**src/rtl/mu_gate_scheduler.sv**
```systemverilog
`timescale 1ns/1ps
// -----------------------------------------------------------------------------
// mu_gate_scheduler
//
// Purpose
//   Shares the single mu_core cost/partition gate among NREQ instruction
//   requesters. One instruction is in flight at a time. Each one is granted
//   round-robin, issued to the gate, and its gate decision is sampled. If the
//   gate asks for one, a receipt is fetched from the u-ALU and presented back
//   to the gate. The verdict is then returned to the requester. The scheduler
//   holds gate_instr_valid low for at least two cycles between instructions,
//   so the gate's rising-edge detect re-arms.
//
// Parameters
//   NREQ     number of requesters (2..8)
//   TIMEOUT  cycles to wait for alu_rcpt_ack before aborting (>= 1)
//
// Ports
//   clk, rst_n                      clock, asynchronous active-low reset
//   req_valid/req_instr/req_cost    per-requester instruction offer
//                                   (slice [32*i+:32])
//   req_ready                       one-hot, one-cycle accept pulse
//   rsp_valid/rsp_allowed/rsp_status
//                                   one-hot completion pulse and its verdict
//   gate_*  (out)                   instruction, cost and receipt driven
//                                   towards mu_core
//   gate_*  (in)                    decision and status returned by mu_core
//   alu_rcpt_req/ack/value          level request / ack handshake with the
//                                   u-ALU
//   busy                            an instruction is in flight
//   stat_issued/stat_denied         saturating event counters
// -----------------------------------------------------------------------------
module mu_gate_scheduler #(
    parameter int NREQ    = 4,
    parameter int TIMEOUT = 16
) (
    input  logic                clk,
    input  logic                rst_n,
    input  logic [NREQ-1:0]     req_valid,
    input  logic [32*NREQ-1:0]  req_instr,
    input  logic [32*NREQ-1:0]  req_cost,
    output logic [NREQ-1:0]     req_ready,
    output logic [NREQ-1:0]     rsp_valid,
    output logic                rsp_allowed,
    output logic [31:0]         rsp_status,
    output logic [31:0]         gate_instruction,
    output logic [31:0]         gate_proposed_cost,
    output logic                gate_instr_valid,
    input  logic                gate_instr_allowed,
    input  logic                gate_receipt_required,
    input  logic                gate_cost_open,
    input  logic                gate_partition_open,
    input  logic                gate_receipt_accepted,
    input  logic [31:0]         gate_core_status,
    output logic [31:0]         gate_receipt_value,
    output logic                gate_receipt_valid,
    output logic                alu_rcpt_req,
    input  logic                alu_rcpt_ack,
    input  logic [31:0]         alu_rcpt_value,
    output logic                busy,
    output logic [15:0]         stat_issued,
    output logic [15:0]         stat_denied
);

    localparam int GW = (NREQ > 1) ? $clog2(NREQ) : 1;
    // The wait timer only ever holds 0..TIMEOUT-1.
    localparam int TW = (TIMEOUT > 1) ? $clog2(TIMEOUT) : 1;
    localparam logic [TW-1:0] TIMER_LAST  = TW'(TIMEOUT - 1);
    localparam logic [31:0]   SEQ_TIMEOUT = 32'h0000_0010;

    localparam logic [2:0] S_IDLE         = 3'd0;
    localparam logic [2:0] S_ISSUE        = 3'd1;
    localparam logic [2:0] S_EVAL         = 3'd2;
    localparam logic [2:0] S_RCPT_WAIT    = 3'd3;
    localparam logic [2:0] S_RCPT_PRESENT = 3'd4;
    localparam logic [2:0] S_RCPT_CHECK   = 3'd5;
    localparam logic [2:0] S_RESP         = 3'd6;

    // ------------------------------------------------------------------
    // State and output registers
    // ------------------------------------------------------------------
    logic [2:0]      state_reg,              state_next;
    logic [GW-1:0]   last_grant_reg,         last_grant_next;
    logic [GW-1:0]   grant_reg,              grant_next;
    logic [TW-1:0]   timer_reg,              timer_next;
    logic            verdict_reg,            verdict_next;
    logic [31:0]     status_reg,             status_next;
    logic [NREQ-1:0] req_ready_reg,          req_ready_next;
    logic [NREQ-1:0] rsp_valid_reg,          rsp_valid_next;
    logic            rsp_allowed_reg,        rsp_allowed_next;
    logic [31:0]     rsp_status_reg,         rsp_status_next;
    logic [31:0]     gate_instruction_reg,   gate_instruction_next;
    logic [31:0]     gate_cost_reg,          gate_cost_next;
    logic            gate_instr_valid_reg,   gate_instr_valid_next;
    logic [31:0]     gate_rcpt_value_reg,    gate_rcpt_value_next;
    logic            gate_rcpt_valid_reg,    gate_rcpt_valid_next;
    logic            alu_rcpt_req_reg,       alu_rcpt_req_next;
    logic            busy_reg,               busy_next;
    logic [15:0]     stat_issued_reg,        stat_issued_next;
    logic [15:0]     stat_denied_reg,        stat_denied_next;

    // ------------------------------------------------------------------
    // Round-robin arbiter.
    // Requesters above the last grant take priority over those at or
    // below it. Within each group, the lowest index wins. This is the
    // same as searching upward from last_grant+1 with wrap-around.
    // ------------------------------------------------------------------
    logic [NREQ-1:0] upper_mask;
    logic            upper_any;
    logic            grant_any;
    logic [GW-1:0]   grant_idx;
    logic [NREQ-1:0] grant_onehot;
    logic [NREQ-1:0] rsp_onehot;

    generate
        for (genvar gi = 0; gi < NREQ; gi++) begin : g_upper
            assign upper_mask[gi] = req_valid[gi] && (GW'(gi) > last_grant_reg);
        end
    endgenerate

    assign upper_any = |upper_mask;
    assign grant_any = |req_valid;

    always_comb begin
        grant_idx = '0;
        // Descending scan: the last hit is the lowest eligible index.
        for (int j = NREQ - 1; j >= 0; j--) begin
            if (upper_any ? upper_mask[j] : req_valid[j]) begin
                grant_idx = GW'(j);
            end
        end
    end

    assign grant_onehot = NREQ'(1) << grant_idx;
    assign rsp_onehot   = NREQ'(1) << grant_reg;

    // ------------------------------------------------------------------
    // Next-state logic
    // ------------------------------------------------------------------
    always_comb begin
        state_next            = state_reg;
        last_grant_next       = last_grant_reg;
        grant_next            = grant_reg;
        timer_next            = timer_reg;
        verdict_next          = verdict_reg;
        status_next           = status_reg;
        gate_instruction_next = gate_instruction_reg;
        gate_cost_next        = gate_cost_reg;
        gate_instr_valid_next = gate_instr_valid_reg;
        gate_rcpt_value_next  = gate_rcpt_value_reg;
        alu_rcpt_req_next     = alu_rcpt_req_reg;
        busy_next             = busy_reg;
        stat_issued_next      = stat_issued_reg;
        stat_denied_next      = stat_denied_reg;
        // Pulse outputs default low; they are high for one cycle only.
        req_ready_next        = '0;
        rsp_valid_next        = '0;
        rsp_allowed_next      = 1'b0;
        rsp_status_next       = '0;
        gate_rcpt_valid_next  = 1'b0;

        case (state_reg)
            S_IDLE: begin
                if (grant_any) begin
                    grant_next            = grant_idx;
                    last_grant_next       = grant_idx;
                    req_ready_next        = grant_onehot;
                    gate_instruction_next = req_instr[32*grant_idx +: 32];
                    gate_cost_next        = req_cost[32*grant_idx +: 32];
                    gate_instr_valid_next = 1'b1;
                    busy_next             = 1'b1;
                    if (stat_issued_reg != 16'hFFFF) begin
                        stat_issued_next = stat_issued_reg + 16'd1;
                    end
                    state_next = S_ISSUE;
                end
            end

            S_ISSUE: begin
                // The gate sees the instruction this cycle. Its outputs are
                // settled by the time they are sampled in EVAL.
                state_next = S_EVAL;
            end

            S_EVAL: begin
                if (gate_receipt_required) begin
                    timer_next        = '0;
                    alu_rcpt_req_next = 1'b1;
                    state_next        = S_RCPT_WAIT;
                end else begin
                    verdict_next          = gate_instr_allowed & gate_cost_open
                                            & gate_partition_open;
                    status_next           = gate_core_status;
                    gate_instr_valid_next = 1'b0;
                    state_next            = S_RESP;
                end
            end

            S_RCPT_WAIT: begin
                // An ack in the final allowed cycle still counts.
                if (alu_rcpt_ack) begin
                    gate_rcpt_value_next = alu_rcpt_value;
                    gate_rcpt_valid_next = 1'b1;
                    alu_rcpt_req_next    = 1'b0;
                    state_next           = S_RCPT_PRESENT;
                end else if (timer_reg == TIMER_LAST) begin
                    verdict_next          = 1'b0;
                    status_next           = SEQ_TIMEOUT;
                    alu_rcpt_req_next     = 1'b0;
                    gate_instr_valid_next = 1'b0;
                    state_next            = S_RESP;
                end else begin
                    timer_next = timer_reg + TW'(1);
                end
            end

            S_RCPT_PRESENT: begin
                state_next = S_RCPT_CHECK;
            end

            S_RCPT_CHECK: begin
                verdict_next          = gate_receipt_accepted;
                status_next           = gate_core_status;
                gate_instr_valid_next = 1'b0;
                state_next            = S_RESP;
            end

            S_RESP: begin
                // gate_instr_valid is already low here. It stays low through
                // the following IDLE cycle, giving a gap of at least 2 cycles.
                rsp_valid_next   = rsp_onehot;
                rsp_allowed_next = verdict_reg;
                rsp_status_next  = status_reg;
                if (!verdict_reg && (stat_denied_reg != 16'hFFFF)) begin
                    stat_denied_next = stat_denied_reg + 16'd1;
                end
                busy_next  = 1'b0;
                state_next = S_IDLE;
            end

            default: begin
                gate_instr_valid_next = 1'b0;
                alu_rcpt_req_next     = 1'b0;
                busy_next             = 1'b0;
                state_next            = S_IDLE;
            end
        endcase
    end

    // ------------------------------------------------------------------
    // Registers. Reset aborts any in-flight instruction without a response.
    // ------------------------------------------------------------------
    always_ff @(posedge clk or negedge rst_n) begin
        if (!rst_n) begin
            state_reg            <= S_IDLE;
            last_grant_reg       <= GW'(NREQ - 1);
            grant_reg            <= '0;
            timer_reg            <= '0;
            verdict_reg          <= 1'b0;
            status_reg           <= '0;
            req_ready_reg        <= '0;
            rsp_valid_reg        <= '0;
            rsp_allowed_reg      <= 1'b0;
            rsp_status_reg       <= '0;
            gate_instruction_reg <= '0;
            gate_cost_reg        <= '0;
            gate_instr_valid_reg <= 1'b0;
            gate_rcpt_value_reg  <= '0;
            gate_rcpt_valid_reg  <= 1'b0;
            alu_rcpt_req_reg     <= 1'b0;
            busy_reg             <= 1'b0;
            stat_issued_reg      <= '0;
            stat_denied_reg      <= '0;
        end else begin
            state_reg            <= state_next;
            last_grant_reg       <= last_grant_next;
            grant_reg            <= grant_next;
            timer_reg            <= timer_next;
            verdict_reg          <= verdict_next;
            status_reg           <= status_next;
            req_ready_reg        <= req_ready_next;
            rsp_valid_reg        <= rsp_valid_next;
            rsp_allowed_reg      <= rsp_allowed_next;
            rsp_status_reg       <= rsp_status_next;
            gate_instruction_reg <= gate_instruction_next;
            gate_cost_reg        <= gate_cost_next;
            gate_instr_valid_reg <= gate_instr_valid_next;
            gate_rcpt_value_reg  <= gate_rcpt_value_next;
            gate_rcpt_valid_reg  <= gate_rcpt_valid_next;
            alu_rcpt_req_reg     <= alu_rcpt_req_next;
            busy_reg             <= busy_next;
            stat_issued_reg      <= stat_issued_next;
            stat_denied_reg      <= stat_denied_next;
        end
    end

    // ------------------------------------------------------------------
    // Outputs
    // ------------------------------------------------------------------
    assign req_ready          = req_ready_reg;
    assign rsp_valid          = rsp_valid_reg;
    assign rsp_allowed        = rsp_allowed_reg;
    assign rsp_status         = rsp_status_reg;
    assign gate_instruction   = gate_instruction_reg;
    assign gate_proposed_cost = gate_cost_reg;
    assign gate_instr_valid   = gate_instr_valid_reg;
    assign gate_receipt_value = gate_rcpt_value_reg;
    assign gate_receipt_valid = gate_rcpt_valid_reg;
    assign alu_rcpt_req       = alu_rcpt_req_reg;
    assign busy               = busy_reg;
    assign stat_issued        = stat_issued_reg;
    assign stat_denied        = stat_denied_reg;

endmodule

```
**config.mk**
```make
export PLATFORM = ihp-sg13g2
export DESIGN_NAME = mu_gate_scheduler
export DESIGN_NICKNAME = d
export VERILOG_FILES = /design/src/rtl/mu_gate_scheduler.sv
export SDC_FILE = /design/constraint.sdc
export NUM_CORES = 1
export LEC_CHECK = 0
export ABC_AREA = 1
export BUFFER_PORTS_ARGS = -buffer_cell sg13g2_buf_2
export CORE_AREA = 18 18 216 219
export CTS_BUF_LIST = sg13g2_buf_2 sg13g2_buf_4 sg13g2_buf_8
export CTS_CLUSTER_DIAMETER = 60
export DETAILED_ROUTE_END_ITERATION = 7
export DIE_AREA = 0 0 234 237
export PLACE_DENSITY = 0.83
export SETUP_SLACK_MARGIN = 0.15
export SLEW_MARGIN = 25
export SYNTH_ARGS = -nofsm -noshare
export SYNTH_HDL_FRONTEND = slang
export SYNTH_SLANG_ARGS = --single-unit
```
**constraint.sdc**
```tcl
create_clock -name clk -period 2.35 [get_ports clk]
set_clock_uncertainty 0.1 [all_clocks]
set_input_delay 0.47 -clock clk [delete_from_list [all_inputs] [get_ports clk]]
set_output_delay 0.47 -clock clk [all_outputs]
set_load 0.005 [all_outputs]
```
**ihp-sg13g2_excerpts/config.mk**
```make
# Some lines of ihp-sg13g2/config.mk
# A value set with ?= is a default, which the design's own settings replace.
export DONT_USE_CELLS += \
sg13g2_lgcp_1 \
sg13g2_sighold \
sg13g2_slgcp_1 \
sg13g2_dfrbp_2
export MIN_ROUTING_LAYER    ?= Metal2
export MAX_ROUTING_LAYER    ?= Metal5
```
**ihp-sg13g2_excerpts/tech.lef**
```lef
# Some lines of ihp-sg13g2/lef/sg13g2_tech.lef
LAYER Metal2
  TYPE ROUTING ;
  DIRECTION VERTICAL ;
  PITCH 0.48 ;
  WIDTH 0.20 ;
END Metal2
LAYER Metal3
  TYPE ROUTING ;
  DIRECTION HORIZONTAL ;
  PITCH 0.42 ;
  WIDTH 0.20 ;
END Metal3
LAYER Metal4
  TYPE ROUTING ;
  DIRECTION VERTICAL ;
  PITCH 0.48 ;
  WIDTH 0.20 ;
END Metal4
LAYER Metal5
  TYPE ROUTING ;
  DIRECTION HORIZONTAL ;
  PITCH 0.42 ;
  WIDTH 0.20 ;
END Metal5
# Some lines of ihp-sg13g2/lef/sg13g2_stdcell.lef
SITE CoreSite
  CLASS CORE ;
  SIZE 0.48 BY 3.78 ;
END CoreSite
```
**ihp-sg13g2_excerpts/setRC.tcl**
```tcl
# Some lines of ihp-sg13g2/setRC.tcl
# Resistance in kohm and capacitance in pF, per um of wire. Final timing uses extracted values instead.
set_layer_rc -layer Metal2 -resistance 2.53519E-03 -capacitance 1.69121E-04
set_layer_rc -layer Metal3 -resistance 1.54329E-03 -capacitance 1.82832E-04
set_layer_rc -layer Metal4 -resistance 6.31424E-04 -capacitance 1.66454E-04
set_layer_rc -layer Metal5 -resistance 6.84051E-04 -capacitance 8.57431E-05
set_wire_rc -signal -resistance 2.07259E-03 -capacitance 1.73072E-04
set_wire_rc -clock -resistance 2.48603E-03 -capacitance 1.44812E-04
```
**ihp-sg13g2_excerpts/cells.lib**
```liberty
/* Parts of the Liberty data used for synthesis and timing (excerpt, values as in the source).
   Cells: for some kinds of gate, the type with the most instances after synthesis (run 1). It also
   covers part of the worst setup path after synthesis (run 1). Some of that path's arcs have their
   delay table, with only the index points near the path's slews and loads. Further tables are
   examples, with their first few index points only. Other cells, attributes and tables are omitted.
   */
/* ihp-sg13g2/lib/sg13g2_stdcell_typ_1p20V_25C.lib */
library (sg13g2_stdcell_typ_1p20V_25C) {
  delay_model : table_lookup;
  capacitive_load_unit (1,pf);
  leakage_power_unit : "1pW";
  time_unit : "1ns";
  voltage_unit : "1V";
  nom_temperature : 25;
  nom_voltage : 1.2;
  operating_conditions (sg13g2_stdcell_typ_1p20V_25C) {
    process : 1;
    temperature : 25;
    voltage : 1.2;
  }
  power_lut_template (POWER_7x7ds1) {
    variable_1 : input_transition_time;
    variable_2 : total_output_net_capacitance;
  }
  lu_table_template (TIMING_DELAY_7x7ds1) {
    variable_1 : input_net_transition;
    variable_2 : total_output_net_capacitance;
  }
  power_lut_template (passive_POWER_7x1ds1) {
    variable_1 : input_transition_time;
  }
  cell (sg13g2_and2_1) {
    area : 9.072;
    pin (X) {
      direction : "output";
      function : "(A*B)";
      max_capacitance : 0.3;
      timing () {
        related_pin : "A";
        timing_sense : positive_unate;
        timing_type : combinational;
        cell_rise (TIMING_DELAY_7x7ds1) {
          index_1 ("0.0186, 0.0966");
          index_2 ("0.001, 0.0234");
          values ( \
            "0.0662975, 0.135082", \
            "0.0984872, 0.168245" \
          );
        }
      }
    }
    pin (A) {
      direction : "input";
      capacitance : 0.00254256;
      rise_capacitance : 0.00254437;
      fall_capacitance : 0.00254074;
    }
    pin (B) {
      direction : "input";
      capacitance : 0.00253612;
      rise_capacitance : 0.0025895;
      fall_capacitance : 0.00248274;
    }
  }
  cell (sg13g2_buf_1) {
    area : 7.2576;
    pin (X) {
      direction : "output";
      function : "A";
      max_capacitance : 0.3;
      timing () {
        related_pin : "A";
        timing_sense : positive_unate;
        timing_type : combinational;
        cell_fall (TIMING_DELAY_7x7ds1) {
          index_1 ("0.0186, 0.0966");
          index_2 ("0.0234, 0.039");
          values ( \
            "0.107891, 0.142774", \
            "0.142136, 0.177085" \
          );
        }
      }
    }
    pin (A) {
      direction : "input";
      capacitance : 0.00226339;
      rise_capacitance : 0.00229273;
      fall_capacitance : 0.00223405;
    }
  }
  cell (sg13g2_dfrbpq_1) {
    area : 48.9888;
    cell_leakage_power : 510.516;
    pin (Q) {
      direction : "output";
      function : "IQ";
      max_capacitance : 0.3;
    }
    pin (CLK) {
      direction : "input";
      capacitance : 0.00276968;
      rise_capacitance : 0.00296935;
      fall_capacitance : 0.00253673;
      internal_power () {
        rise_power (passive_POWER_7x1ds1) {
          index_1 ("0.0186, 0.0966, 0.174");
          values ( \
            "0.0110468, 0.0106605, 0.0106869" \
          );
        }
      }
    }
    pin (D) {
      direction : "input";
      capacitance : 0.00141962;
      rise_capacitance : 0.00140953;
      fall_capacitance : 0.00142972;
    }
    pin (RESET_B) {
      direction : "input";
      capacitance : 0.00508666;
      rise_capacitance : 0.00509659;
      fall_capacitance : 0.00507838;
    }
    ff (IQ,IQN) {
      clear : "RESET_B'";
      clocked_on : "CLK";
      next_state : "D";
    }
  }
  cell (sg13g2_inv_1) {
    area : 5.4432;
    cell_leakage_power : 63.0032;
    pin (Y) {
      direction : "output";
      function : "!(A)";
      max_capacitance : 0.3;
      timing () {
        related_pin : "A";
        timing_sense : negative_unate;
        timing_type : combinational;
        cell_fall (TIMING_DELAY_7x7ds1) {
          index_1 ("0.0186, 0.0966, 0.174");
          index_2 ("0.001, 0.0234");
          values ( \
            "0.0198838, 0.0721482", \
            "0.0396842, 0.11785", \
            "0.0504068, 0.151895" \
          );
        }
      }
    }
    pin (A) {
      direction : "input";
      capacitance : 0.00286745;
      rise_capacitance : 0.0029192;
      fall_capacitance : 0.00281571;
    }
  }
  cell (sg13g2_nand2_1) {
    area : 7.2576;
    pin (Y) {
      direction : "output";
      function : "!(A*B)";
      max_capacitance : 0.3;
      timing () {
        related_pin : "A";
        timing_sense : negative_unate;
        timing_type : combinational;
        cell_fall (TIMING_DELAY_7x7ds1) {
          index_1 ("0.0186, 0.0966");
          index_2 ("0.001, 0.0234");
          values ( \
            "0.0301493, 0.124142", \
            "0.0529312, 0.165599" \
          );
        }
      }
    }
    pin (A) {
      direction : "input";
      capacitance : 0.00288593;
      rise_capacitance : 0.00292764;
      fall_capacitance : 0.00284422;
    }
    pin (B) {
      direction : "input";
      capacitance : 0.00297812;
      rise_capacitance : 0.00309603;
      fall_capacitance : 0.0028602;
    }
  }
  cell (sg13g2_nand2b_1) {
    area : 9.072;
    cell_leakage_power : 128.618;
    pin (Y) {
      direction : "output";
      function : "!(!A_N*B)";
      max_capacitance : 0.3;
      internal_power () {
        related_pin : "B";
        rise_power (POWER_7x7ds1) {
          index_1 ("0.0186, 0.0966, 0.174");
          index_2 ("0.001, 0.0234, 0.039");
          values ( \
            "0.00203708, 0.00218975, 0.00216363", \
            "0.00189283, 0.00205823, 0.00208232", \
            "0.00202284, 0.00199807, 0.00203456" \
          );
        }
      }
    }
    pin (A_N) {
      direction : "input";
      capacitance : 0.00224218;
      rise_capacitance : 0.0022721;
      fall_capacitance : 0.00221226;
    }
    pin (B) {
      direction : "input";
      capacitance : 0.00302537;
      rise_capacitance : 0.00314371;
      fall_capacitance : 0.00290704;
    }
  }
  cell (sg13g2_nor2_1) {
    area : 7.2576;
    cell_leakage_power : 82.9235;
    pin (Y) {
      direction : "output";
      function : "!(A+B)";
      max_capacitance : 0.3;
    }
    pin (A) {
      direction : "input";
      capacitance : 0.00304068;
      rise_capacitance : 0.00301218;
      fall_capacitance : 0.00306918;
    }
    pin (B) {
      direction : "input";
      capacitance : 0.00291906;
      rise_capacitance : 0.00299277;
      fall_capacitance : 0.00284534;
    }
  }
  cell (sg13g2_nor3_1) {
    area : 9.072;
    pin (Y) {
      direction : "output";
      function : "!(A+B+C)";
      max_capacitance : 0.3;
      timing () {
        related_pin : "A";
        timing_sense : negative_unate;
        timing_type : combinational;
        cell_fall (TIMING_DELAY_7x7ds1) {
          index_1 ("0.0186, 0.0966");
          index_2 ("0.001, 0.0234");
          values ( \
            "0.0278029, 0.0786997", \
            "0.0590057, 0.125673" \
          );
        }
      }
    }
    pin (A) {
      direction : "input";
      capacitance : 0.00301098;
      rise_capacitance : 0.00297013;
      fall_capacitance : 0.00305182;
    }
    pin (B) {
      direction : "input";
      capacitance : 0.00302226;
      rise_capacitance : 0.00301265;
      fall_capacitance : 0.00303188;
    }
    pin (C) {
      direction : "input";
      capacitance : 0.00289876;
      rise_capacitance : 0.00297618;
      fall_capacitance : 0.00282134;
    }
  }
  cell (sg13g2_o21ai_1) {
    area : 9.072;
    pin (Y) {
      direction : "output";
      function : "!((A1+A2)*B1)";
      max_capacitance : 0.3;
      timing () {
        related_pin : "A2";
        timing_sense : negative_unate;
        timing_type : combinational;
        cell_rise (TIMING_DELAY_7x7ds1) {
          index_1 ("0.0186, 0.0966, 0.174");
          index_2 ("0.001, 0.0234");
          values ( \
            "0.0584838, 0.216364", \
            "0.0878974, 0.251992", \
            "0.108542, 0.286795" \
          );
        }
      }
    }
    pin (A1) {
      direction : "input";
      capacitance : 0.00337155;
      rise_capacitance : 0.00346418;
      fall_capacitance : 0.00327892;
    }
    pin (A2) {
      direction : "input";
      capacitance : 0.0033406;
      rise_capacitance : 0.00352754;
      fall_capacitance : 0.00315366;
    }
    pin (B1) {
      direction : "input";
      capacitance : 0.00320963;
      rise_capacitance : 0.00329962;
      fall_capacitance : 0.00311964;
    }
  }
}
```
**Use of the excerpt's cells after synthesis (run 1)**

Cells by type:

| library cell | count | total area (sq um) |
|---|---|---|
| dfrbpq_1 | 217 | 10630.6 |
| nand2b_1 | 128 | 1161.2 |
| nand2_1 | 124 | 899.9 |
| nor2_1 | 110 | 798.3 |
| inv_1 | 74 | 402.8 |
| buf_1 | 73 | 529.8 |
| o21ai_1 | 65 | 589.7 |
| nor3_1 | 51 | 462.7 |
| and2_1 | 2 | 18.1 |
| types not in the excerpt (20) | 360 | 3868.5 |
| total | 1204 | 19361.7 |

**Slew, load and delay along the worst setup path after synthesis (run 1)**

No wires, ideal clock.

- Kind: input-to-reg
- Input arrival: 0.4700 ns

Arcs:

| library cell | pins | transitions | slew at the input (ns) | load capacitance (pF) | arc delay (ns) |
|---|---|---|---|---|---|
| inv_1 | A to Y | rise to fall | 0.0000 | 0.0089 | 0.0314 |
| o21ai_1 | A2 to Y | fall to rise | 0.0297 | 0.0029 | 0.0763 |
| nand2_1 | A to Y | rise to fall | 0.0674 | 0.0059 | 0.0676 |
| a21oi_1 | A1 to Y | fall to rise | 0.0539 | 0.0057 | 0.0868 |
| and2_1 | A to X | rise to rise | 0.0751 | 0.0059 | 0.1050 |
| nand2_1 | A to Y | rise to fall | 0.0394 | 0.0051 | 0.0542 |
| buf_1 | A to X | fall to fall | 0.0451 | 0.0262 | 0.1258 |
| nor2_1 | B to Y | fall to rise | 0.0884 | 0.0023 | 0.0642 |
| buf_1 | A to X | rise to rise | 0.0519 | 0.0182 | 0.1146 |
| inv_1 | A to Y | rise to fall | 0.0837 | 0.0102 | 0.0666 |
| buf_1 | A to X | fall to fall | 0.0488 | 0.0285 | 0.1326 |
| nor2b_1 | A to Y | fall to rise | 0.0952 | 0.0030 | 0.0706 |
| nor3_1 | A to Y | rise to fall | 0.0585 | 0.0032 | 0.0494 |
| o21ai_1 | A2 to Y | fall to rise | 0.0332 | 0.0014 | 0.0669 |

- Arrival time: 1.5820 ns
- Data required time: 2.1217 ns
- Slack: 0.5397 ns

==> metrics.md, run 1 <==
| Metric | Value |
|---|---|
| Status | finished clean |
| Worst skew pair latency | 270 ps |
| Slew @ Worst Pin | 327 ps |
| Register area share after synthesis | 54.9% |
| Arr. time, crit path | 2120 ps |
| Chip height | 237 um |
| Syn nets | 1536 |
| CP Capture Type | register |
| Dominant cell type by area after synthesis | dfrbpq_1 |
| Switching Share | 27.6% |
| Total wire length | 54300 um |
| Yosys warnings | 1 |
| Avg Inst Size Synth | 16.1 um2 |
| Gate power share | 31.2% |
| Setup violations, final | 0 |
| Largest net degree at the start of global routing | 9 |
| H-tree depth | 3 |
| CTS tree | built |
| Final ANT Viol Nets | 0 |
| Maximum root-to-sink buffer count | 3 |
| Worst hold stages | 2 |
| Placeable Area | 38900 um2 |
| Flops & latches, synth | 217 |
| Clock Pin Slew Worst Setup and Hold Paths | 30 ps |
| RePlAce Congestion | 0.649 |
| Peak supply drop | 11.9 mV |
| Starting Density | 49.8% |
| CP Launch Type | register |
| Pre-antenna DRT Iters | 4 |
| Slew Viols, Final | 0 |
| Number of distinct library cells after synthesis | 29 |
| Syn-to-layout area delta | 32.9% |
| Die Wd | 234 um |
| Vias | 10.8k |
| Hpwl dp | 45200 um |
| Final nets | 2170 |
| Dpl cells | 1784 |
| NetSw | 0.00389 W |
| Fin util | 66.2% |
| Drt wl/cell | 29.4 um |
| Hold Fails Final Rpt | 0 |
| Mapped Cells | 1204 |
| Vias in the first global route | 10.9k |
| DRC Markers | 0 |
| Ports | 505 |
| Max cap viols | 0 |
| Non-filler instance count after layout | 1847 |
| Reg2reg path depth | 12 |
| CP Max Fanout | 8 |
| Cts bufs inserted | 39 |
| Pins over their fanout limit | 0 |
| Leading cell type in the layout, fill and taps excluded | buf_2 |
| Pint | 0.0102 W |
| Crit Path Class | register to register |
| Share of cells above drive strength 1 | 32.2% |
| Most frequent cells in the layout | buf_2 (524), dfrbpq_1 (216), buf_1 (144) |
| PD cells | 548 nW/um2 |
| DRT iter0 DRCs | 825 |
| Diodes inserted | 0 |
| Clock share of power | 16.7% |
| Sequential power share | 52.1% |
| Gr ovfl total | 0 |
| Final period utilization | 88.1% |
| P_leak | 1000 nW |
| Drt via density | 5.85 |
| Die area | 55500 um2 |
| Post-Syn Area | 19400 um2 |
| Tapcells | 0 |
| Worst hold path class | register to register |
| Clock Tree Root | buf_8 |
| Max-slew headroom | 87.0% |
| Maximum clock rate | 0.483 GHz |
| RSZ-0062 raised after global routing | no |
| Global-route wire length before repair | 79200 um |
| Cell Rows | 52 |
| Dominant cells by area after synthesis | dfrbpq_1 (55%), nand2b_1 (6.0%), nand3_1 (5.7%), nand2_1 (4.6%), nor2_1 (4.1%) |
| Share of the synthesized area in the top cell type | 54.9% |
| CTS Sinks | 217 |
| Setup tns final | 0 ps |
| IO buf count | 504 |
| Post-layout min period | 2070 ps |
| All-Layer GR Usage | 12.5% |
| Hold WS | 170 ps |
| Initial antenna violation count | 0 |
| Req. time, crit path | 2400 ps |
final timing paths:
check	startpoint	slack, ps	end
min in group asynchronous	rst_n	370	rsp_status[4]$_DFF_PN0_
min	status_reg[31]$_DFFE_PN0P_	170	rsp_status[31]$_DFF_PN0_
max	stat_issued[0]$_DFFE_PN0P_	280	stat_issued[10]$_DFFE_PN0P_
max in group asynchronous	rst_n	1090	status_reg[30]$_DFFE_PN0P_
max reg2reg	stat_issued[0]$_DFFE_PN0P_	280	stat_issued[10]$_DFFE_PN0P_
min reg2reg	status_reg[31]$_DFFE_PN0P_	170	rsp_status[31]$_DFF_PN0_
Yosys cell counts, drive strengths merged:
cell type and instances:
a21o 2, a21oi 59, a221oi 2, a22oi 42, and2 2, and3 1
buf 82, dfrbpq 217, inv 74, mux2 32, nand2 127, nand2b 128
nand3 121, nand3b 2, nand4 4, nor2 111, nor2b 57, nor3 54
nor4 2, o21ai 65, xnor2 12, xor2 8
routing by layer:
metal	wire [um]	up-vias	GRT usage, %
Metal1	-	5427	-
Metal2	27500	5011	30.9
Metal3	24400	364	19.8
Metal4	2440	2	0.573
Metal5	2	-	0
worst max-delay path: stages, from the launching register on:
cell and delay [ps]:
dfrbpq_1 240, nand2_2 100, nor3_2 190, nand4_1 220, nor3_2 190, nand4_1 150, buf_2 120, nor2_2 60
nand3_1 120, nand2_2 120, buf_1 190, nand3_1 100, nand2_1 60
timing repair:
action                                  in CTS  in global routing
setup buffers                                1                 12
pin swaps                                    0                  4
hold buffers                                 0                  0
endpoints found under the setup margin       8                 29
endpoints found under the hold margin        0                  0
resized for setup                            1                  5
through the flow:
step           total power (W)  instance area (um2)  setup slack [ps]
6_report                0.0141                25700               279
5_1_grt                 0.0148                25700               120
4_1_cts                 0.0141                25600               160
3_5_place_dp            0.0117                24500               158
3_3_place_gp            0.0116                24500               260
2_1_floorplan          0.00966                19400               540
area by class of cell:
type,instances,area (um2)
Multi-Input combinational cell,831,7680
Inverter,74,403
Timing Repair Buffer,675,5940
Fill cell,1896,13100
Clock buffer,44,1040
Sequential cell,217,10600
Clock inverter,6,47.2
power by group through the flow:
stage	Clock [W]	Sequential (W)	Combinational [W]
finish	0.00235	0.00735	0.00440
global route	0.00252	0.00743	0.00487
CTS	0.00237	0.00735	0.00437
detailed placement	0	0.00738	0.00435
global placement	0	0.00735	0.00421
floorplan	0	0.00728	0.00238
cells by family after synthesis:
group | after synthesis | share of synthesized area, %
AND/OR/NAND/NOR | 609 | 26.7
flip-flops | 217 | 54.9
AO/OA/AOI/OAI | 170 | 8.44
buffers and inverters | 156 | 5.47
multiplexers | 32 | 3.00
XOR/XNOR | 20 | 1.50
No activity file was read; power rests on OpenSTA's default activity.
==> inputs of run 2 (changes only) <==
- ABC_AREA: 1 -> unset
- CORE_AREA: 18 18 216 219 -> 18 18 218 221
- DIE_AREA: 0 0 234 237 -> 0 0 236 239
- PLACE_DENSITY: 0.83 -> 0.82
==> run 2 against run 1 <==
  * Sequential power up 2%
  * Global-route usage decreased by 0.28 points
  * Largest cell class unchanged
  * Largest power group unchanged
  * Synthesized cell count shrank 13%
  * Synthesized area increased by 1.3%
  * Die area increased by 1.7%
  * Combinational power is 8.0% higher
  * Register-to-register slack improved by 200 ps
  * Wire length about the same
  * Sequential cell count stayed put
==> metrics.md, run 2 <==
| Metric | Value |
|---|---|
| Worst hold path class | register to register |
| Initial antenna violation count | 0 (unchanged) |
| PD cells | 561 nW/um2 (+2.5%) |
| Share of cells above drive strength 1 | 34.9% (+2.8 points) |
| Clock share of power | 16.0% (-0.7 points) |
| WL Metal2 | 25600 um (-6.9%) |
| All-Layer GR Usage | 12.2% (-0.28 points) |
| Gate power share | 32.6% (+1.4 points) |
| Post-cts repair resize count | 0 (-1) |
| DRT iter0 DRCs | 669 (-19%) |
| Peak supply drop | 11.9 mV (about the same) |
| Maximum root-to-sink buffer count | 3 (unchanged) |
| Placeable Area | 40000 um2 (+2.9%) |
| Diodes inserted | 0 (unchanged) |
| Vias | 10.4k (-4.2%) |
| Maximum clock rate | 0.536 GHz (+11%) |
| P_leak | 1090 nW (+8.3%) |
| Post-layout min period | 1870 ps (-204 ps) |
| Clock Pin Slew Worst Setup and Hold Paths | 30 ps (about the same) |
| Leading cell type in the layout, fill and taps excluded | buf_2 |
| Starting Density | 49.0% (-0.79 points) |
| Top delay family on crit path | simple AND/OR/NAND/NOR gates |
| Global-route wire length before repair | 79400 um (+0.34%) |
| Max-slew headroom | 76.5% (-10 points) |
| Crit Path Class | register to register |
| Mapped Cells | 1050 (-13%) |
| Yosys warnings | 1 (unchanged) |
| Number of distinct library cells after synthesis | 31 (+6.9%) |
| Worst slack at placement | 297 ps (+139 ps) |
| Setup violations, final | 0 (unchanged) |
| CP max stage delay | 460 ps (+220 ps) |
| Setup tns final | 0 ps (unchanged) |
| PnR Total Power | 0.0145 W (+3.1%) |
| Hold Path Origin | status_reg[10]$_DFFE_PN0P_ |
| Largest net degree at the start of global routing | 9 (unchanged) |
| Worst r2r dst | gate_instruction[12]$_DFFE_PN0P_ |
| Worst skew pair latency | 270 ps (about the same) |
| Pre-antenna DRT Iters | 4 (unchanged) |
| RePlAce Congestion | 0.654 (+0.76%) |
| Die Wd | 236 um (+0.85%) |
| Cts bufs inserted | 39 (unchanged) |
| Commonest cells in the synthesized netlist | dfrbpq_1 (217), o21ai_1 (144), mux2_1 (131), inv_1 (79), and2_1 (70) |
| Pins over their fanout limit | 0 (unchanged) |
| Final nets | 2001 (-7.8%) |
| Cell Rows | 53 (+1.9%) |
| NetSw | 0.00383 W (-1.5%) |
| Setup Fix Bufs, Post-CTS | 0 (-1) |
| CTS tree | built |
| Flops & latches, synth | 217 (unchanged) |
| Switching Share | 26.4% (-1.2 points) |
| Hold Fails Final Rpt | 0 (unchanged) |
| Slack of the worst reg-to-reg path | 480 ps (+200 ps) |
| Metal3 WL | 26500 um (+8.7%) |
| Metal4 WL post-DR | 2170 um (-11%) |
| Tapcells | 0 (unchanged) |
| CP Launch Type | register |
| Final ANT Viol Nets | 0 (unchanged) |
| Most common cell in the netlist | dfrbpq_1 |
| Dominant cells by area after synthesis | dfrbpq_1 (54%), mux2_1 (12%), o21ai_1 (6.7%), a221oi_1 (4.8%), a22oi_1 (3.7%) |
| Crit path buffers/inverters | 2 (unchanged) |
| Clock Tree Root | buf_8 |
| Register area share after synthesis | 54.2% (-0.69 points) |
| Arr. time, crit path | 1900 ps (-220 ps) |
| Hold-critical path endpoint | rsp_status[10]$_DFF_PN0_ |
| H-tree depth | 3 (unchanged) |
| Drt wl/cell | 32.4 um (+10%) |
| Avg Inst Size Synth | 18.7 um2 (+16%) |
| PnR worst setup slack | 483 ps (+204 ps) |
| Pint | 0.0107 W (+4.8%) |
| Chip height | 239 um (+0.84%) |
| Req. time, crit path | 2380 ps (-20 ps) |
| Worst hold stages | 1 (-1) |
| Cell Chain, Critical Path | nor2b_1, o21ai_1, nor2_1, buf_2, buf_1, a221oi_1, a22oi_1 |
| Post-Syn Area | 19600 um2 (+1.3%) |
| Total wire length | 54300 um (about the same) |
| Syn-to-layout area delta | 32.1% |
| Sequential power share | 51.4% (-0.7 points) |
| Vias in the first global route | 10.7k (-2.1%) |
| Drt via density | 6.17 (+5.5%) |
| CP Max Fanout | 8 (unchanged) |
| Max cap viols | 0 (unchanged) |
| Most frequent cells in the layout | buf_2 (523), dfrbpq_1 (217), o21ai_1 (144) |
| CTS Sinks | 217 (unchanged) |
| Dominant cell type by area after synthesis | dfrbpq_1 |
| RR Startpoint | last_grant_reg[0]$_DFFE_PN1P_ |
| Hold WS | 166 ps (-4.13 ps) |
| Ports | 505 (unchanged) |
| IO buf count | 504 (unchanged) |
| Levels on crit path | 7 (-5) |
| Hpwl dp | 45300 um (+0.23%) |
| CP Capture Type | register |
| Share of the synthesized area in the top cell type | 54.2% (-0.69 points) |
| Gr ovfl total | 0 (unchanged) |
| Slew Viols, Final | 0 (unchanged) |
| # fillers | 1882 (-0.74%) |
| Dominant synthesized flop cell | dfrbpq_1 |
| Die area | 56400 um2 (+1.7%) |
| Slew @ Worst Pin | 589 ps (+262 ps) |
| Syn nets | 1382 (-10%) |
| Crit-path slowest cell | nor2_1 |
| Final period utilization | 79.5% (-8.7 points) |
| DRC Markers | 0 (unchanged) |
| CTS Hold Bufs | 0 (unchanged) |
| RSZ-0062 raised after global routing | no |
| Status | finished clean |
| Reg2reg path depth | 7 (-5) |
-- run 2: how the worst max path moves through the flow --
stage / to / start / slack (ps)
2_1_floorplan: gate_instruction[23]$_DFFE_PN0P_ / req_valid[3] / 670
3_3_place_gp: gate_instruction[4]$_DFFE_PN0P_ / req_valid[0] / 350
3_5_place_dp: gate_instruction[12]$_DFFE_PN0P_ / req_valid[0] / 300
4_1_cts: gate_instruction[12]$_DFFE_PN0P_ / last_grant_reg[0]$_DFFE_PN1P_ / 510
5_1_grt: gate_instruction[12]$_DFFE_PN0P_ / last_grant_reg[0]$_DFFE_PN1P_ / 350
6_report: gate_instruction[12]$_DFFE_PN0P_ / last_grant_reg[0]$_DFFE_PN1P_ / 480
-- run 2: cell families (layout without fill, tap and decap cells) --
logic type	after synthesis	in the layout	share of synthesized area, %
AO/OA/AOI/OAI	300	300	16.4
flip-flops	217	217	54.2
AND/OR/NAND/NOR	203	203	9.39
buffers and inverters	179	806	6.39
multiplexers	131	131	12.1
XOR/XNOR	20	20	1.48
-- run 2: layer usage --
metal,up-vias,part of all wire (%),GRT usage (%)
Metal1,5193,-,-
Metal2,4836,47,28.1
Metal3,319,49,21.0
Metal4,2,4.0,0.265
Metal5,-,0.015,0
-- run 2: power groups by stage --
stage / Sequential [W] / Clock [W] / Combinational [W]
detailed placement: 0.00750 / 0 / 0.00470
finish: 0.00747 / 0.00232 / 0.00475
global placement: 0.00747 / 0 / 0.00458
CTS: 0.00747 / 0.00234 / 0.00472
global route: 0.00759 / 0.00249 / 0.00516
floorplan: 0.00739 / 0 / 0.00272
-- run 2: cell type report --
cell class	instances	area, um2	share of cell area (%)
flip-flops and latches	217	10600	41.0
inverters	79	430	1.66
clock inverters	6	54.4	0.210
clock buffers	43	1010	3.92
multi-input cells	654	7730	29.8
repair buffers	678	6050	23.3
-- run 2: stage by stage --
stage / area [um2] / instances / utilization, %
finish: 25900 / 1677 / 64.7
global placement: 24800 / 1627 / 62.1
global route: 25900 / 1677 / 64.7
CTS: 25900 / 1677 / 64.7
detailed placement: 24800 / 1628 / 62.1
floorplan: 19600 / 1050 / -
==> inputs of run 3 (changes only) <==
- ABC_AREA: unset -> 1
- CORE_AREA: 18 18 218 221 -> 18 18 216 219
- DIE_AREA: 0 0 236 239 -> 0 0 234 237
- PLACE_DENSITY: 0.82 -> 0.83
- clock period: 2.35 -> 1.9 ns (I/O delays scaled with it)
==> run 3 against run 2 <==
  * Die area fell by 1.7%
  * Highest routed layer unchanged
  * Design area increased by 2.4%
  * Non-clock buffer count grew 38
  * Sequential cell count is the same
==> metrics.md, run 3 (synthesis results as in run 1) <==
| Metric | Value |
|---|---|
| Maximum root-to-sink buffer count | 3 (unchanged) |
| Slew @ Worst Pin | 359 ps (-230 ps) |
| Hold-critical path endpoint | rsp_valid[0]$_DFF_PN0_ |
| Status | finished clean |
| Non-filler instance count after layout | 1886 (+12%) |
| Gr ovfl total | 0 (unchanged) |
| Slack of the worst reg-to-reg path | 170 ps (-310 ps) |
| CP Launch Type | register |
| H-tree depth | 3 (unchanged) |
| CP Launch Point | stat_denied[1]$_DFFE_PN0P_ |
| CTS Sinks | 217 (unchanged) |
| All-Layer GR Usage | 13.0% (+0.77 points) |
| Worst hold stages | 1 (unchanged) |
| RePlAce Congestion | 0.648 (-0.84%) |
| Drt wl/cell | 30.1 um (-7.1%) |
| Maximum clock rate | 0.578 GHz (+8.0%) |
| Clock Pin Slew Worst Setup and Hold Paths | 30 ps (about the same) |
| Dpl cells | 1810 (+11%) |
| Hpwl dp | 45600 um (+0.61%) |
| Diodes inserted | 0 (unchanged) |
| Largest net degree at the start of global routing | 9 (unchanged) |
| Syn-to-layout area delta | 37.0% |
| RSZ-0062 raised after global routing | yes |
| Hold Fails Final Rpt | 0 (unchanged) |
| Cell Rows | 52 (-1.9%) |
| Starting Density | 49.8% (+0.79 points) |
| Most frequent cells in the layout | buf_2 (546), dfrbpq_1 (211), buf_1 (132) |
| Hold Path Origin | grant_reg[0]$_DFFE_PN0P_ |
| Die Wd | 234 um (-0.85%) |
| Reg2reg path depth | 17 (+10) |
| PD cells | 678 nW/um2 (+21%) |
| Pre-antenna DRT Iters | 5 (+1) |
| Req. time, crit path | 1950 ps (-430 ps) |
| Gate power share | 33.7% (+1.1 points) |
| Switching Share | 27.6% (+1.2 points) |
| Pins over their fanout limit | 0 (unchanged) |
| Setup violations, final | 0 (unchanged) |
| Chip height | 237 um (-0.84%) |
| Final ANT Viol Nets | 0 (unchanged) |
| Placeable Area | 38900 um2 (-2.8%) |
| Leading cell type in the layout, fill and taps excluded | buf_2 |
| Worst hold path class | register to register |
| Sequential power share | 50.5% (-0.9 points) |
| Vias | 11.1k (+7.4%) |
| Tapcells | 0 (unchanged) |
| CP Max Fanout | 4 (-4) |
| Vias in the first global route | 11.1k (+3.9%) |
| Arr. time, crit path | 1780 ps (-120 ps) |
| Die area | 55500 um2 (-1.7%) |
| Crit-path slowest cell | dfrbpq_2 |
| CTS tree | built |
| Worst r2r dst | stat_denied[12]$_DFFE_PN0P_ |
| Setup tns final | 0 ps (unchanged) |
| Clock Tree Root | buf_8 |
| DRC Markers | 0 (unchanged) |
| NetSw | 0.00496 W (+29%) |
| Crit Path Class | register to register |
| Total wire length | 56700 um (+4.5%) |
| P_leak | 981 nW (-9.7%) |
| Worst skew pair latency | 280 ps (about the same) |
| Cell Chain, Critical Path | nand2_2, nor2b_2, nand2_2, nor2b_2, nand2_2, nor2b_2, nand2_2, nor2b_2, nand4_1, buf_1, buf_2, buf_1, buf_1, buf_1, xnor2_1, nand3_1, nand2_1 |
| Clock share of power | 15.8% (-0.2 points) |
| Pint | 0.0130 W (+22%) |
| DRT iter0 DRCs | 769 (+15%) |
| CP max stage delay | 200 ps (-260 ps) |
| Cts bufs inserted | 38 (-2.6%) |
| Hold WS | 168 ps (+2.11 ps) |
| Drt via density | 5.90 (-4.5%) |
| CP Capture Type | register |
| Initial antenna violation count | 0 (unchanged) |
| RR Startpoint | stat_denied[1]$_DFFE_PN0P_ |
| Ports | 505 (unchanged) |
| IO buf count | 504 (unchanged) |
| Final nets | 2210 (+10%) |
| Peak supply drop | 13.2 mV (+11%) |
| Slew Viols, Final | 0 (unchanged) |
| Max-slew headroom | 85.7% (+9.2 points) |
| # fillers | 1816 (-3.5%) |
| Global-route wire length before repair | 82200 um (+3.5%) |
| Post-layout min period | 1730 ps (-138 ps) |
| Share of cells above drive strength 1 | 35.0% (+0.10 points) |
| Max cap viols | 0 (unchanged) |
| CTS Hold Bufs | 0 (unchanged) |
| Final period utilization | 91.0% (+12 points) |
[run 3: layout make-up]
class	instances	area [um2]	share of cell area, %
Clock buffer	42	991	3.73
Clock inverter	6	47.2	0.178
Inverter	74	408	1.54
Multi-Input combinational cell	831	7720	29.1
Sequential cell	217	10600	40.1
Timing Repair Buffer	716	6720	25.3
[run 3: through the flow]
step	util [%]	instance area [um2]	power, W	setup WS [ps]
after floorplan	-	19400	0.0119	162
after global placement	64.5	25100	0.0147	-1.24
final	68.2	26500	0.0180	171
after global routing	68.2	26500	0.0189	55.9
after CTS	67.5	26200	0.0178	159
after detailed placement	64.5	25100	0.0149	-57.1
[run 3: worst max-delay path, delay by kind of cell, from the launching register on]
family,cells,cell delay (ps)
xor+xnor,1,80
buf+inv,5,370
flops,1,200
simple gates,11,850
[run 3: layer usage]
metal / up-vias / track usage, % / wire length (um)
Metal1: 5518 / - / -
Metal2: 5175 / 32.3 / 28500
Metal3: 418 / 20.0 / 24800
Metal4: 8 / 0.939 / 3240
Metal5: - / 0.0811 / 140
[run 3: repair_timing]
action,4_1_cts,5_1_grt
setup endpoints to repair,17,110
endpoints found under the hold margin,0,0
resized for setup,5,38
setup buffers,12,16
pin swaps,1,11
[run 3: how the worst max path moves through the flow]
stage                                  endpoint  slack, ps  depth (start not counted)
2_1_floorplan        stat_issued[9]$_DFFE_PN0P_        160                         11
3_3_place_gp    gate_instruction[7]$_DFFE_PN0P_         -1                         11
3_5_place_dp   gate_instruction[30]$_DFFE_PN0P_        -60                         13
4_1_cts             stat_denied[12]$_DFFE_PN0P_        160                         16
5_1_grt             stat_denied[12]$_DFFE_PN0P_         60                         17
6_report            stat_denied[12]$_DFFE_PN0P_        170                         17
[run 3: power groups by stage]
stage          Combinational [W]  Clock [W]  Sequential, W
2_1_floorplan            0.00294          0        0.00900
3_3_place_gp             0.00561          0        0.00907
3_5_place_dp             0.00576          0        0.00913
4_1_cts                  0.00583    0.00285        0.00908
5_1_grt                  0.00664    0.00303        0.00918
6_report                 0.00605    0.00285        0.00908
